### src/rtl/mem_port_arbiter.sv
// Shares one RAM port between the CPU (m0) and the loader (m1) with a fixed-priority, starvation-guarded arbiter.
// Latency: req sampled in IDLE -> gnt/strobe next cycle -> done/rdata the cycle after (3 cycles per transaction).
// Backpressure: a master holds req until its done pulse; requests that arrive outside IDLE wait for the next IDLE.
module mem_port_arbiter #(
  parameter int MAX_WAIT = 4
) (
  input  logic        clk,
  input  logic        reset,
  input  logic        m0_req,
  input  logic        m0_we,
  input  logic [15:0] m0_addr,
  input  logic [7:0]  m0_wdata,
  input  logic        m1_req,
  input  logic        m1_we,
  input  logic [15:0] m1_addr,
  input  logic [7:0]  m1_wdata,
  input  logic        m1_lock,
  output logic        m0_gnt,
  output logic        m1_gnt,
  output logic        m0_done,
  output logic        m1_done,
  output logic [7:0]  m0_rdata,
  output logic [7:0]  m1_rdata,
  output logic        m0_err,
  output logic        m1_err,
  output logic [15:0] mem_addr,
  output logic [7:0]  mem_wdata,
  output logic        mem_oe,
  output logic        mem_we,
  input  logic [7:0]  mem_rdata,
  output logic        busy
);

  localparam int WW = $clog2(MAX_WAIT + 1);

  typedef enum logic [1:0] {IDLE, ISSUE, DONE} state_t;

  state_t        state_q, state_d;
  logic          id_q, id_d;          // 0 = m0 owns the transaction, 1 = m1
  logic          we_q, we_d;
  logic [15:0]   addr_q, addr_d;
  logic [7:0]    wdata_q, wdata_d;
  logic          err_q, err_d;
  logic [WW-1:0] wait_q, wait_d;      // m0 grants taken while m1 was waiting
  logic [7:0]    m0_rdata_q, m0_rdata_d;
  logic [7:0]    m1_rdata_q, m1_rdata_d;
  logic          m0_err_q, m0_err_d;
  logic          m1_err_q, m1_err_d;
  logic          win1;

  // m1 wins on lock, on an exhausted wait budget, or when the CPU is not asking
  assign win1 = m1_req & (m1_lock | (wait_q == WW'(MAX_WAIT)) | ~m0_req);

  // Next-state, request latching and per-master result registers
  always_comb begin
    state_d    = state_q;
    id_d       = id_q;
    we_d       = we_q;
    addr_d     = addr_q;
    wdata_d    = wdata_q;
    err_d      = err_q;
    wait_d     = wait_q;
    m0_rdata_d = m0_rdata_q;
    m1_rdata_d = m1_rdata_q;
    m0_err_d   = m0_err_q;
    m1_err_d   = m1_err_q;
    case (state_q)
      IDLE: begin
        if (m0_req | m1_req) begin
          state_d = ISSUE;
          id_d    = win1;
          we_d    = win1 ? m1_we    : m0_we;
          addr_d  = win1 ? m1_addr  : m0_addr;
          wdata_d = win1 ? m1_wdata : m0_wdata;
          err_d   = win1 ? m1_addr[15] : m0_addr[15];
          if (win1) begin
            m1_err_d = 1'b0;
            wait_d   = '0;
          end else begin
            m0_err_d = 1'b0;
            if (m1_req && (wait_q != WW'(MAX_WAIT))) wait_d = wait_q + 1'b1;
          end
        end
      end
      ISSUE: begin
        state_d = DONE;
        if (id_q) begin
          m1_err_d = err_q;
          if (err_q)      m1_rdata_d = 8'h00;
          else if (!we_q) m1_rdata_d = mem_rdata;
        end else begin
          m0_err_d = err_q;
          if (err_q)      m0_rdata_d = 8'h00;
          else if (!we_q) m0_rdata_d = mem_rdata;
        end
      end
      DONE:    state_d = IDLE;
      default: state_d = IDLE;
    endcase
  end

  // State and datapath registers with synchronous reset
  always_ff @(posedge clk) begin
    if (reset) begin
      state_q    <= IDLE;
      id_q       <= 1'b0;
      we_q       <= 1'b0;
      addr_q     <= '0;
      wdata_q    <= '0;
      err_q      <= 1'b0;
      wait_q     <= '0;
      m0_rdata_q <= '0;
      m1_rdata_q <= '0;
      m0_err_q   <= 1'b0;
      m1_err_q   <= 1'b0;
    end else begin
      state_q    <= state_d;
      id_q       <= id_d;
      we_q       <= we_d;
      addr_q     <= addr_d;
      wdata_q    <= wdata_d;
      err_q      <= err_d;
      wait_q     <= wait_d;
      m0_rdata_q <= m0_rdata_d;
      m1_rdata_q <= m1_rdata_d;
      m0_err_q   <= m0_err_d;
      m1_err_q   <= m1_err_d;
    end
  end

  // Strobes are masked by reset so an ISSUE cut short by reset never writes RAM
  assign mem_oe    = (state_q == ISSUE) & ~we_q & ~err_q & ~reset;
  assign mem_we    = (state_q == ISSUE) &  we_q & ~err_q & ~reset;
  assign mem_addr  = (state_q == ISSUE) ? addr_q  : '0;
  assign mem_wdata = (state_q == ISSUE) ? wdata_q : '0;
  assign m0_gnt    = (state_q == ISSUE) & ~id_q;
  assign m1_gnt    = (state_q == ISSUE) &  id_q;
  assign m0_done   = (state_q == DONE)  & ~id_q;
  assign m1_done   = (state_q == DONE)  &  id_q;
  assign m0_rdata  = m0_rdata_q;
  assign m1_rdata  = m1_rdata_q;
  assign m0_err    = m0_err_q;
  assign m1_err    = m1_err_q;
  assign busy      = (state_q != IDLE);

endmodule

### config.mk
export PLATFORM = asap7
export DESIGN_NAME = mem_port_arbiter
export DESIGN_NICKNAME = d
export VERILOG_FILES = /design/src/rtl/mem_port_arbiter.sv
export SDC_FILE = /design/constraint.sdc
export NUM_CORES = 1
export LEC_CHECK = 0
export ABC_AREA = 0
export BUFFER_PORTS_ARGS = -buffer_cell BUFx2_ASAP7_75t_R
export CORE_ASPECT_RATIO = 1.75
export CORE_UTILIZATION = 52
export CORNER = TC
export DETAILED_ROUTE_END_ITERATION = 7
export HOLD_SLACK_MARGIN = 8.0
export PLACE_DENSITY = 0.92
export RECOVER_POWER = 100
export SLEW_MARGIN = 10
export SYNTH_ARGS = -nofsm -noshare
export SYNTH_HDL_FRONTEND = slang
export SYNTH_SLANG_ARGS = --single-unit
### constraint.sdc
# times in ps, capacitances in fF
create_clock -name clk -period 690 [get_ports clk]
set_input_delay 69 -clock clk [delete_from_list [all_inputs] [get_ports clk]]
set_output_delay 69 -clock clk [all_outputs]
set_load 0.5 [all_outputs]
---- Yosys cells after proc, flatten, opt, wreduce, memory -nomap -nowiden ----
Index checks and enable logic that the tools add are counted.
operators by class
  shift operators ......................... 0
  div/mod/pow operators ................... 0
  order comparisons ....................... 0
  eq/ne operators ......................... 10
  $add $sub $neg .......................... 1
  bitwise gates (word level) .............. 19
  muxes and demuxes ....................... 20
  $mul .................................... 0
  reductions and logical operators ........ 11
operator list
  kind                   count
  $mux W16               2
  $mux W8                4
  $and A1 B1 Y1          11
  $ne A2 B2 Y1 const B   5
  $reduce_and A3 Y1      3
  $mux W1                8
  $reduce_and A4 Y1      2
  $mux W3                2
  $reduce_bool A2 Y1     3
  $not A1 Y1             5
  $pmux W1 S2            2
  $pmux W2 S2            1
  $add A3 B1 Y3 const B  1
  $eq A3 B3 Y1 const B   1
  $ne A3 B3 Y1 const B   1
  $or A1 B1 Y1           3
  $eq A2 B1 Y1 const B   1
  $eq A2 B2 Y1 const B   1
  $logic_not A2 Y1       1
  $mux W2                1
  $ne A2 B1 Y1 const B   1
  $reduce_and A2 Y1      1
  $logic_and A1 B1 Y1    1
word-level totals
  output and inout port bits .............. 49
  word-level logic and storage cells ...... 72
  memory bits (writable) .................. 0
  memories ................................ 0
  bits in latches ......................... 0
  memory bits (read-only) ................. 0
  register bits ........................... 50

---- Longest topological paths before layout ----
Gate-level depths: netlist of run 1.
  depth after elaboration ................. 7
  depth in mapped cells ................... 6

---- Least setup slack after synthesis of run 1 ----
No wires, ideal clock.
  kind .................................... input-to-output
  start ................................... input port reset
  end ..................................... output port mem_oe
  path slack .............................. 447.6 ps
  cell stages on the path ................. 5
  arrival ................................. 173.4 ps
  required time ........................... 621.0 ps
  buffers on the path ..................... 2
  cell sequence ........................... INVx1 > BUFx2 > AND3x1 > BUFx2 > AND3x1
on the way
  word-level cells in the longest chain between the ends .. 2
ends and longest elaborated chain
  element          RTL line  RTL
  start, declared  8         input logic reset,
  $not A1 Y1       132       assign mem_oe = (state_q == ISSUE) & ~we_q & ~err_q & ~reset;
  $and A1 B1 Y1    132
  end, declared    28        output logic mem_oe,
No other way between the ends.

---- Worst setup path after layout of run 1 ----
  start ................................... register state_q[1]
  end ..................................... register wdata_q[2]
on the way
  word-level cells in the longest chain between the ends .. 2
ends and longest elaborated chain
  element                             RTL line  RTL
  start, declared                     38        state_t state_q, state_d;
  start signal, assigned              117       state_q <= state_d;
  $logic_not A2 Y1                    67        case (state_q)
  $reduce_and A2 Y1 (no source line)  --
  end signal, assigned                121       wdata_q <= wdata_d;
  end, declared                       42        logic [7:0] wdata_q, wdata_d;
No other way between the ends.
A chain may end at the register's enable or synchronous reset.

==> impl_metrics.csv, run 1 <==
group,metric,value,unit
run_status,status,"complete, no violations",
yosys,synth_area_leader_cell,"DFFHQNx1",
power_and_ir_drop,power.density,3876,nW/um^2
yosys,ys_seq_elements,49,
placed_design,portBuffers,111,
global_route,grt_pass1_vias,3188,
power_and_ir_drop,p_leak,40.02,nW
yosys,synth_area_leaders,"DFFHQNx1 (35%), AND3x1 (14%), AO221x2 (7.9%)",
timing,relSlewSlack,36.83,%
clock_network,clockBufferDepth,2,
power_and_ir_drop,power.share.combinational,24.4,%
timing,fin_ws,223.0,ps
timing,post-route-period-util,67.68,%
power_and_ir_drop,cellInternalPower,0.0001334,W
timing,skew,3.040,ps
timing,fmaxAchievable,2141,MHz
critical_path,worst_setup_path_start_kind,"flop",
floorplanning,start_util,53.76,%
timing,fin_crit,467.0,ps
route,ant_nets,0,
clock_network,cts_hold_buf,0,
critical_path,critPathCaptureType,"flop",
timing,fin_tns_setup,0,ps
clock_network,clkTransAtPathRegs,25,ps
floorplanning,dieWidth,8.670,um
clock_network,cts-buffers-inserted,5,
placed_design,hpwl,667.1,um
route,drt-pass1-iter-count,4,
timing,setup_viol,0,
clock_network,postCtsSetupBuffers,0,
global_route,grt-ovfl-total,0,
floorplanning,pin_count,112,
route,post_drt_wl_per_cell,1.819,um
critical_path,regToRegEndpoint,"wdata_q[2]",
final_layout,drive_gt1_share,39.30,%
global_route,m2_usage,17.20,%
yosys,syn_avg_cell_area,0.1273,um^2
timing,drv_slew,0,
critical_path,crit_chain,"OA211x2 > NOR2x1 > AO221x2",
global_route,grt_pass1_wl,1.396,mm
critical_path,reg2reg_slack,223,ps
global_route,grt.total_usage,9.072,%
power_and_ir_drop,clkPwrFrac,22.8,%
min_path,hp-start,"mem_rdata[2]",
critical_path,path_max_fanout,55,
timing,finalHoldViolCount,0,
clock_network,cts_tree,"built",
clock_network,cts-root-buf,"BUFx4",
power_and_ir_drop,p_sw,0.00005362,W
timing,rsz0062_at_grt,"false",
global_route,use_m3,18.70,%
yosys,yosysTopAreaCellShare,35.29,%
final_layout,antenna-diode-count,0,
critical_path,cp_data_required_time,735,ps
min_path,hold_path_class,"in2reg",
route,drt_iter0_markers,99,
timing,tightest_slew,202.2,ps
yosys,async_reset_ff_share,0,%
yosys,synthFlopType,"DFFHQNx1",
critical_path,critPathBufInv,0,
global_route,grt_max_degree,57,
clock_network,clock-sinks,49,
placed_design,routabilityCongestion,0.5792,
floorplanning,design.core.area,75.32,um^2
floorplanning,rows,42,
global_route,groute.layer.m4.usage,4.664,%
final_layout,nFillCells,395,
floorplanning,die_y,13.67,um
min_path,hold_depth,3,
yosys,synth_cell_types,26,
critical_path,worstReg2RegStart,"state_q[1]",
yosys,ys_warn_count,1,
route,routed_wl,884,um
job,max_cap_violations,0,
critical_path,crit_slowest_cell,"OA211x2",
yosys,synthCells,318,
critical_path,timing_worst_setup_path_type,"reg2reg",
critical_path,cp.arrival,512,ps
yosys,syn_nets,381,
final_layout,final_common_cell,"BUFx2",
power_and_ir_drop,p_sw_share,28.67,%
floorplanning,dieArea,118.5,um^2
yosys,netlist_area,40.49,um^2
route,avgViaCountPerCell,6.658,
final_layout,fin_nets,465,
min_path,whs_endpoint,"m1_rdata[2]",
final_layout,area_growth,19.16,%
route,num_vias,3236,
critical_path,reg2reg_depth,3,
clock_network,clock_latency,57,ps
power_and_ir_drop,seqPwrFrac,52.9,%
critical_path,max_stage_delay,142,ps
clock_network,cts.repair.resized,0,
placed_design,place_ws,274.4,ps
power_and_ir_drop,ir_drop,1141,uV
global_route,busiest_layer,"M3",
power_and_ir_drop,p_total,0.0001870,W
critical_path,crit_family,"compound AO/OA/AOI/OAI gates",
yosys,ys_seq_area_share,35.29,%
clock_network,htreeDepth,2,
final_layout,final_cell_mix,"BUFx2 (113), AND3x1 (65), INVx1 (53)",
route,drc_errors,0,
==> synthesized netlist by cell type (2+ instances only) <==
library cell / number
NAND2x1: 12
AO221x2: 20
AND2x2: 2
BUFx3: 6
BUFx2: 19
INVx1: 52
AOI211x1: 17
AO21x1: 2
OR3x1: 2
OR4x1: 2
AND5x1: 26
OA21x2: 11
AND4x1: 2
AND3x1: 65
OAI21x1: 2
NOR2x1: 4
AO221x1: 6
BUFx6f: 10
OA211x2: 2
DFFHQNx1: 49
INVx2: 2
==> final cells by class <==
| type | instances | area [um^2] | share of cell area [%] |
|---|---|---|---|
| Timing Repair Buffer | 112 | 8.165 | 16.92 |
| Inverter | 54 | 2.377 | 4.926 |
| Multi-Input combinational cell | 180 | 20.27 | 42.01 |
| Clock buffer | 7 | 0.6998 | 1.451 |
| Sequential cell | 49 | 14.29 | 29.62 |
| Tap cell | 84 | 2.449 | 5.077 |
==> cell families after synthesis <==
family / share of synthesized area, %
buffers and inverters: 14.22
xor gates and xnor gates: 0.3961
AOI/OAI and AO/OA: 22.15
and+or+nand+nor: 27.94
DFF: 35.29
==> metrics by stage <==
step / instances / area, um^2 / util [%] / hold WS (ps)
after floorplan: 318 / 40.49 / - / 56.50
after global placement: 479 / 47.75 / 63.40 / 58.24
after detailed placement: 479 / 47.75 / 63.40 / 58.52
after CTS: 486 / 48.45 / 64.32 / 39.54
after global routing: 486 / 48.25 / 64.05 / 38.52
final: 486 / 48.25 / 64.05 / 40.90
==> worst register-to-register path: stages, from the launching register on <==
cell      delay, ps
DFFHQNx1        126
OA211x2         148
NOR2x1          119
AO221x2          62
==> layer usage <==
metal	vias to the layer above	routed length (um)
M7	-	0
M6	0	0
M5	0	50
M4	48	106
M3	227	443
M2	1644	284
M1	1317	-
==> state kept, by name, summed over array words and instances (netlist names) <==
name      count
m1_err        1
m0_err        1
wdata_q       8
m1_rdata      8
id_q          1
state_q       2
wait_q        3
we_q          1
addr_q       16
m0_rdata      8
==> power by group through the flow <==
| stage | Clock (W) | Combinational [W] | Sequential, W |
|---|---|---|---|
| floorplan | 0 | 0.0000393 | 0.000100 |
| global placement | 0 | 0.0000452 | 0.000102 |
| detailed placement | 0 | 0.0000459 | 0.000103 |
| CTS | 0.0000430 | 0.0000460 | 0.0000990 |
| global route | 0.0000451 | 0.0000480 | 0.0000993 |
| finish | 0.0000426 | 0.0000455 | 0.0000989 |
==> worst max path at each step <==
| stage | to | from | cells past startpoint |
|---|---|---|---|
| 2_1_floorplan | mem_oe | reset | 5 |
| 3_3_place_gp | addr_q[4] | state_q[1] | 3 |
| 3_5_place_dp | addr_q[6] | state_q[1] | 3 |
| 4_1_cts | m1_gnt | state_q[1] | 4 |
| 5_1_grt | addr_q[6] | state_q[1] | 3 |
| 6_report | wdata_q[2] | state_q[1] | 3 |
No activity file was read; power rests on OpenSTA's default activity.
==> run 2: changes to the inputs <==
Settings changed: ABC_AREA 0 to 1, CORE_UTILIZATION 52 to 51, PLACE_DENSITY 0.92 to 0.91.
Clock period 690 ps to 460 ps, I/O delays scaled along.
==> run 2 against run 1 <==
Against the previous run:
- critical path depth grew 4
- largest power group unchanged
- flip-flop and latch count is the same
- critical path type unchanged
- via count decreased by 2.8%
==> impl_metrics.csv, run 2 <==
group,metric,value,unit
floorplanning,rows,42,
clock_network,cts-root-buf,"BUFx4",
placed_design,place_area,47.66,um^2
yosys,yosysTopAreaCellShare,36.54,%
min_path,whs_endpoint,"addr_q[3]",
yosys,synth_area_leader_cell,"DFFHQNx1",
critical_path,worst_setup_path_start_kind,"flop",
yosys,synthFlopType,"DFFHQNx1",
timing,rsz0062_at_grt,"false",
placed_design,routabilityCongestion,0.5637,
yosys,synthCells,312,
yosys,yosys.area_share.simple,26.62,%
job,max_cap_violations,0,
route,drc_errors,0,
placed_design,placed_cells,489,
global_route,grt-ovfl-total,0,
min_path,hold_depth,3,
timing,drv_slew,0,
timing,skew,3.353,ps
power_and_ir_drop,power.share.combinational,26.0,%
clock_network,clockBufferDepth,2,
floorplanning,design.core.area,74.71,um^2
yosys,synth_area_leaders,"DFFHQNx1 (37%), OAI21x1 (16%), NOR2x1 (14%)",
power_and_ir_drop,clkPwrFrac,25.0,%
final_layout,regMostFlops,"addr_q",
min_path,hp-start,"m0_addr[3]",
critical_path,critPathCaptureType,"flop",
floorplanning,dieWidth,8.619,um
route,drt_iter0_markers,26,
run_status,status,"complete, no violations",
global_route,grt_pass1_vias,3160,
route,wl_m3,478,um
power_and_ir_drop,ir_drop,2036,uV
power_and_ir_drop,p_sw,0.00009414,W
power_and_ir_drop,p_sw_share,30.61,%
route,drt-pass1-iter-count,3,
yosys,synth_cell_types,23,
route,post_drt_wl_per_cell,1.654,um
final_layout,final_common_cell,"BUFx2",
critical_path,cp_data_required_time,508,ps
timing,tightest_slew,216.1,ps
yosys,syn_avg_cell_area,0.1253,um^2
final_layout,final_cells,537,
power_and_ir_drop,power.density,6003,nW/um^2
timing,fin_tns_setup,0,ps
yosys,ys_warn_count,1,
final_layout,largest_reg_flops,16,
critical_path,regToRegEndpoint,"addr_q[6]",
power_and_ir_drop,cellInternalPower,0.0002134,W
floorplanning,pin_count,112,
yosys,synth.most_common_cell,"NOR2x1",
yosys,synth_comb_area_leader,"simple AND/OR/NAND/NOR gates",
final_layout,nFillCells,412,
floorplanning,start_util,52.34,%
critical_path,path_max_fanout,29,
yosys,async_reset_ff_share,0,%
yosys,synthAdderAreaFrac,0,%
final_layout,drive_gt1_share,37.09,%
route,avgViaCountPerCell,5.860,
final_layout,antenna-diode-count,0,
critical_path,reg2reg_slack,76,ps
critical_path,worstReg2RegStart,"state_q[0]",
timing,finalHoldViolCount,0,
clock_network,cts-buffers-inserted,5,
route,num_vias,3147,
final_layout,final_cell_mix,"BUFx2 (151), NOR2x1 (64), OAI21x1 (53)",
clock_network,clkTransAtPathRegs,27,ps
placed_design,hpwl,665.4,um
critical_path,cp.arrival,432,ps
timing,fmaxAchievable,2602,MHz
power_and_ir_drop,p_leak,42.72,nW
placed_design,portBuffers,111,
clock_network,clock_latency,58,ps
floorplanning,dieArea,117.1,um^2
critical_path,timing_worst_setup_path_type,"reg2reg",
yosys,ys_seq_elements,49,
timing,post-route-period-util,83.56,%
yosys,synth_xor_xnor_area_share,0.8203,%
final_layout,fin_area,51.23,um^2
route,wl_m2,259,um
timing,setup_viol,0,
yosys,ys_seq_area_share,36.54,%
timing,relSlewSlack,32.45,%
final_layout,fin_nets,515,
yosys,syn_nets,375,
floorplanning,die_y,13.58,um
route,dr_wl_m4,102,um
global_route,grt_pass1_wl,1.406,mm
power_and_ir_drop,seqPwrFrac,49.0,%
route,ant_nets,0,
min_path,hold_path_class,"in2reg",
global_route,grt.total_usage,9.423,%
timing,fin_crit,384.4,ps
yosys,synth_common_cells,"NOR2x1 (62), OAI21x1 (53), DFFHQNx1 (49), INVx1 (29), OR3x1 (25)",
final_layout,area_growth,31.02,%
global_route,grt_max_degree,46,
clock_network,htreeDepth,2,
yosys,synth_compound_area_share,26.36,%
critical_path,reg2reg_depth,7,
clock_network,clock-sinks,49,
yosys,netlist_area,39.10,um^2
clock_network,cts_tree,"built",
route,routed_wl,888,um
## run 2: cell types whose count changed in the layout (fill, tap and decap cells not counted), moves of 17 or more
cell      before  now
INVx1         53   32
OAI21x1        2   53
AND5x1        26    0
AO221x2       20    0
BUFx2        113  151
OR3x1          2   25
AOI21x1        0   21
NOR2x1         5   64
AOI211x1      17    0
AND3x1        65    5
## run 2: cell families after synthesis
logic type	count (synthesis)
AND/OR/NAND/NOR	114
AO/OA/AOI/OAI	93
XOR/XNOR	2
flip-flops	49
buffers and inverters	54
## run 2: critical path: stages, from the launching register on
cell,delay (ps)
DFFHQNx1,72
NAND2x1,30
NOR2x1,105
NAND2x1,32
INVx3,65
OAI21x1,27
OAI21x1,16
BUFx2,20
## run 2: per-layer routing
layer | vias to the layer above | share of wire (%) | GRT usage (%)
M7 | - | 0 | 0
M6 | 0 | 0 | 0
M1 | 1286 | - | -
M4 | 54 | 11 | 4.709
M3 | 221 | 54 | 21.32
M5 | 0 | 5.4 | 3.501
M2 | 1586 | 29 | 16.24
## run 2: worst max-delay path by stage
stage | slack, ps | startpoint | endpoint
2_1_floorplan | 229 | state_q[0] | addr_q[15]
3_3_place_gp | 155 | state_q[0] | addr_q[2]
3_5_place_dp | 147 | state_q[0] | addr_q[4]
4_1_cts | 93 | state_q[0] | mem_oe
5_1_grt | 57 | state_q[0] | addr_q[6]
6_report | 76 | state_q[0] | addr_q[6]
## run 2: what timing repair did
action,4_1_cts,5_1_grt
endpoints found under the hold margin,28,8
resized for setup,0,0
setup buffers,0,0
hold buffers,31,9
## run 2: per-stage QoR
step	hold WS [ps]	setup WS (ps)	power [W]	utilization [%]
3_3_place_gp	52.61	155.1	0.0002296	63.80
3_5_place_dp	53.25	147.0	0.0002311	63.80
5_1_grt	8.014	56.57	0.0003174	68.58
4_1_cts	8.039	93.42	0.0003082	68.09
6_report	9.171	75.63	0.0003076	68.58
2_1_floorplan	51.38	229.3	0.0002129	-
## run 2: cell type report
type	instances	area (um^2)	area share, %
tap	84	2.449	4.781
clock buffer	8	0.9477	1.850
sequential	49	14.29	27.89
timing repair buffer	153	11.18	21.83
multi-input combinational	209	20.81	40.61
inverter	34	1.560	3.045
## run 2: power by group through the flow
stage / Clock [W] / Combinational (W) / Sequential (W)
2_1_floorplan: 0 / 0.0000586 / 0.000154
3_3_place_gp: 0 / 0.0000735 / 0.000156
3_5_place_dp: 0 / 0.0000748 / 0.000156
4_1_cts: 0.0000775 / 0.0000798 / 0.000151
5_1_grt: 0.0000816 / 0.0000844 / 0.000151
6_report: 0.0000768 / 0.0000801 / 0.000151
==> run 3: changes to the inputs <==
Settings changed: CORE_UTILIZATION 51 to 46, PLACE_DENSITY 0.91 to 0.87.
Clock period 460 ps to 315 ps, I/O delays scaled along.
==> run 3 against run 2 <==
Against the previous run:
- non-clock buffer count rose by 29
- clock-buffer cell count decreased by 1
- via count rose by 5.4%
- sequential power grew 45%
- hold slack better by 0.77 ps
- critical endpoint is now m1_gnt
- largest power group unchanged
==> impl_metrics.csv, run 3 (synthesis gave the netlist of run 2 again) <==
group,metric,value,unit
power_and_ir_drop,power.density,8375,nW/um^2
clock_network,clkTransAtPathRegs,29,ps
timing,post-route-period-util,92.18,%
route,drc_errors,0,
placed_design,place_ws,52.07,ps
timing,setup_viol,0,
placed_design,hpwl,680.4,um
route,drt-pass1-iter-count,3,
clock_network,clockBufferDepth,2,
route,avgViaCountPerCell,5.821,
final_layout,regMostFlops,"addr_q",
power_and_ir_drop,ir_drop,2744,uV
critical_path,cp.arrival,259,ps
global_route,grt-ovfl-total,0,
min_path,whs_endpoint,"m0_rdata[7]",
timing,rsz0062_at_grt,"false",
final_layout,final_cell_mix,"BUFx2 (177), NOR2x1 (63), OAI21x1 (53)",
critical_path,worstReg2RegStart,"state_q[0]",
timing,fin_crit,290.4,ps
critical_path,reg2reg_depth,7,
route,num_vias,3318,
power_and_ir_drop,power.share.combinational,29.5,%
final_layout,drive_gt1_share,41.70,%
critical_path,timing_worst_setup_path_type,"reg2out",
critical_path,path_max_fanout,7,
route,post_drt_wl_per_cell,1.593,um
route,drt_iter0_markers,59,
power_and_ir_drop,p_leak,45.62,nW
placed_design,place_area,48.19,um^2
timing,drv_slew,0,
critical_path,critPathBufInv,3,
global_route,grt_max_degree,46,
min_path,hold_path_class,"in2reg",
floorplanning,rows,44,
clock_network,cts-buffers-inserted,5,
timing,fin_ws,24.63,ps
critical_path,reg2reg_slack,31,ps
timing,relSlewSlack,57.33,%
power_and_ir_drop,cellInternalPower,0.0003070,W
global_route,grt_pass1_vias,3352,
final_layout,fin_nets,544,
clock_network,cts_tree,"built",
power_and_ir_drop,p_sw,0.0001416,W
final_layout,largest_reg_flops,16,
power_and_ir_drop,seqPwrFrac,48.8,%
timing,fin_tns_setup,0,ps
placed_design,routabilityCongestion,0.5686,
final_layout,final_cells,570,
final_layout,fin_area,53.57,um^2
critical_path,crit_family,"flip-flops",
power_and_ir_drop,p_sw_share,31.57,%
final_layout,nFillCells,435,
route,routed_wl,908,um
floorplanning,dieArea,127.3,um^2
min_path,hold_depth,4,
floorplanning,pin_count,112,
critical_path,worst_setup_path_start_kind,"flop",
global_route,grt_pass1_wl,1.454,mm
critical_path,cp_data_required_time,284,ps
floorplanning,start_util,47.62,%
placed_design,placed_cells,497,
timing,skew,4.543,ps
timing,finalHoldViolCount,0,
job,max_cap_violations,0,
critical_path,crit_chain,"INVx2 > NAND2x2 > BUFx3 > NOR2x1 > BUFx2",
timing,fmaxAchievable,3444,MHz
run_status,status,"complete, no violations",
clock_network,cts-root-buf,"BUFx4",
route,ant_nets,0,
floorplanning,design.core.area,82.11,um^2
min_path,hp-start,"mem_rdata[7]",
clock_network,htreeDepth,2,
final_layout,antenna-diode-count,0,
clock_network,clock_latency,58,ps
floorplanning,dieWidth,8.969,um
global_route,grt.total_usage,9.061,%
critical_path,critPathCaptureType,"output port",
placed_design,portBuffers,111,
final_layout,final_common_cell,"BUFx2",
floorplanning,die_y,14.20,um
power_and_ir_drop,clkPwrFrac,21.8,%
final_layout,area_growth,36.99,%
critical_path,max_stage_delay,79,ps
critical_path,regToRegEndpoint,"wdata_q[6]",
final_layout,utilization,65.23,%
critical_path,crit_slowest_cell,"DFFHQNx1",
timing,tightest_slew,136.5,ps
clock_network,clock-sinks,49,
run 3: worst max path at each step:
stage                     from           to  slack, ps  depth (start not counted)
floorplan           state_q[0]   addr_q[15]         84                          6
global route        state_q[0]       m1_gnt         14                          5
global placement    state_q[0]    addr_q[3]         57                          6
finish              state_q[0]       m1_gnt         25                          5
CTS                 state_q[0]  mem_addr[5]          1                          5
detailed placement  state_q[0]    addr_q[5]         52                          6
run 3: repair_timing:
action / in CTS / in global routing
endpoints found under the hold margin: 34 / 0
hold buffers: 60 / 0
endpoints found under the setup margin: 0 / 18
setup buffers: 0 / 5
resized for setup: 0 / 1
run 3: cell type report:
cell class	instances	area [um^2]	share of cell area, %
inverter	34	1.604	2.994
clock inverter	1	0.07290	0.1361
multi-input combinational	209	20.92	39.06
clock buffer	7	0.6998	1.306
timing repair buffer	182	13.41	25.04
sequential	49	14.29	26.67
tap	88	2.566	4.790
run 3: power groups by stage:
stage,clock (W),sequential (W),combinational [W]
after floorplan,0,0.000225,0.0000856
after global placement,0,0.000226,0.000112
after CTS,0.0000987,0.000219,0.000131
after global routing,0.000104,0.000219,0.000139
after detailed placement,0,0.000227,0.000113
final,0.0000978,0.000219,0.000132
run 3: routing by layer:
metal | global-route usage [%] | vias up | routed length [um]
M7 | 0 | - | 0
M6 | 0 | 0 | 0
M5 | 3.489 | 0 | 53
M4 | 4.860 | 50 | 118
M3 | 19.97 | 211 | 476
M2 | 15.61 | 1713 | 261
M1 | - | 1344 | -
run 3: stage by stage:
stage	hold slack (ps)	total power, W
after detailed placement	53.25	0.0003400
after floorplan	39.26	0.0003109
final	9.944	0.0004486
after CTS	9.576	0.0004481
after global routing	8.563	0.0004631
after global placement	52.60	0.0003379
run 3: tightest hold or removal path, stage by stage:
cell and delay (ps):
BUFx2 15, BUFx2 17, NAND2x1 12, AOI21x1 10
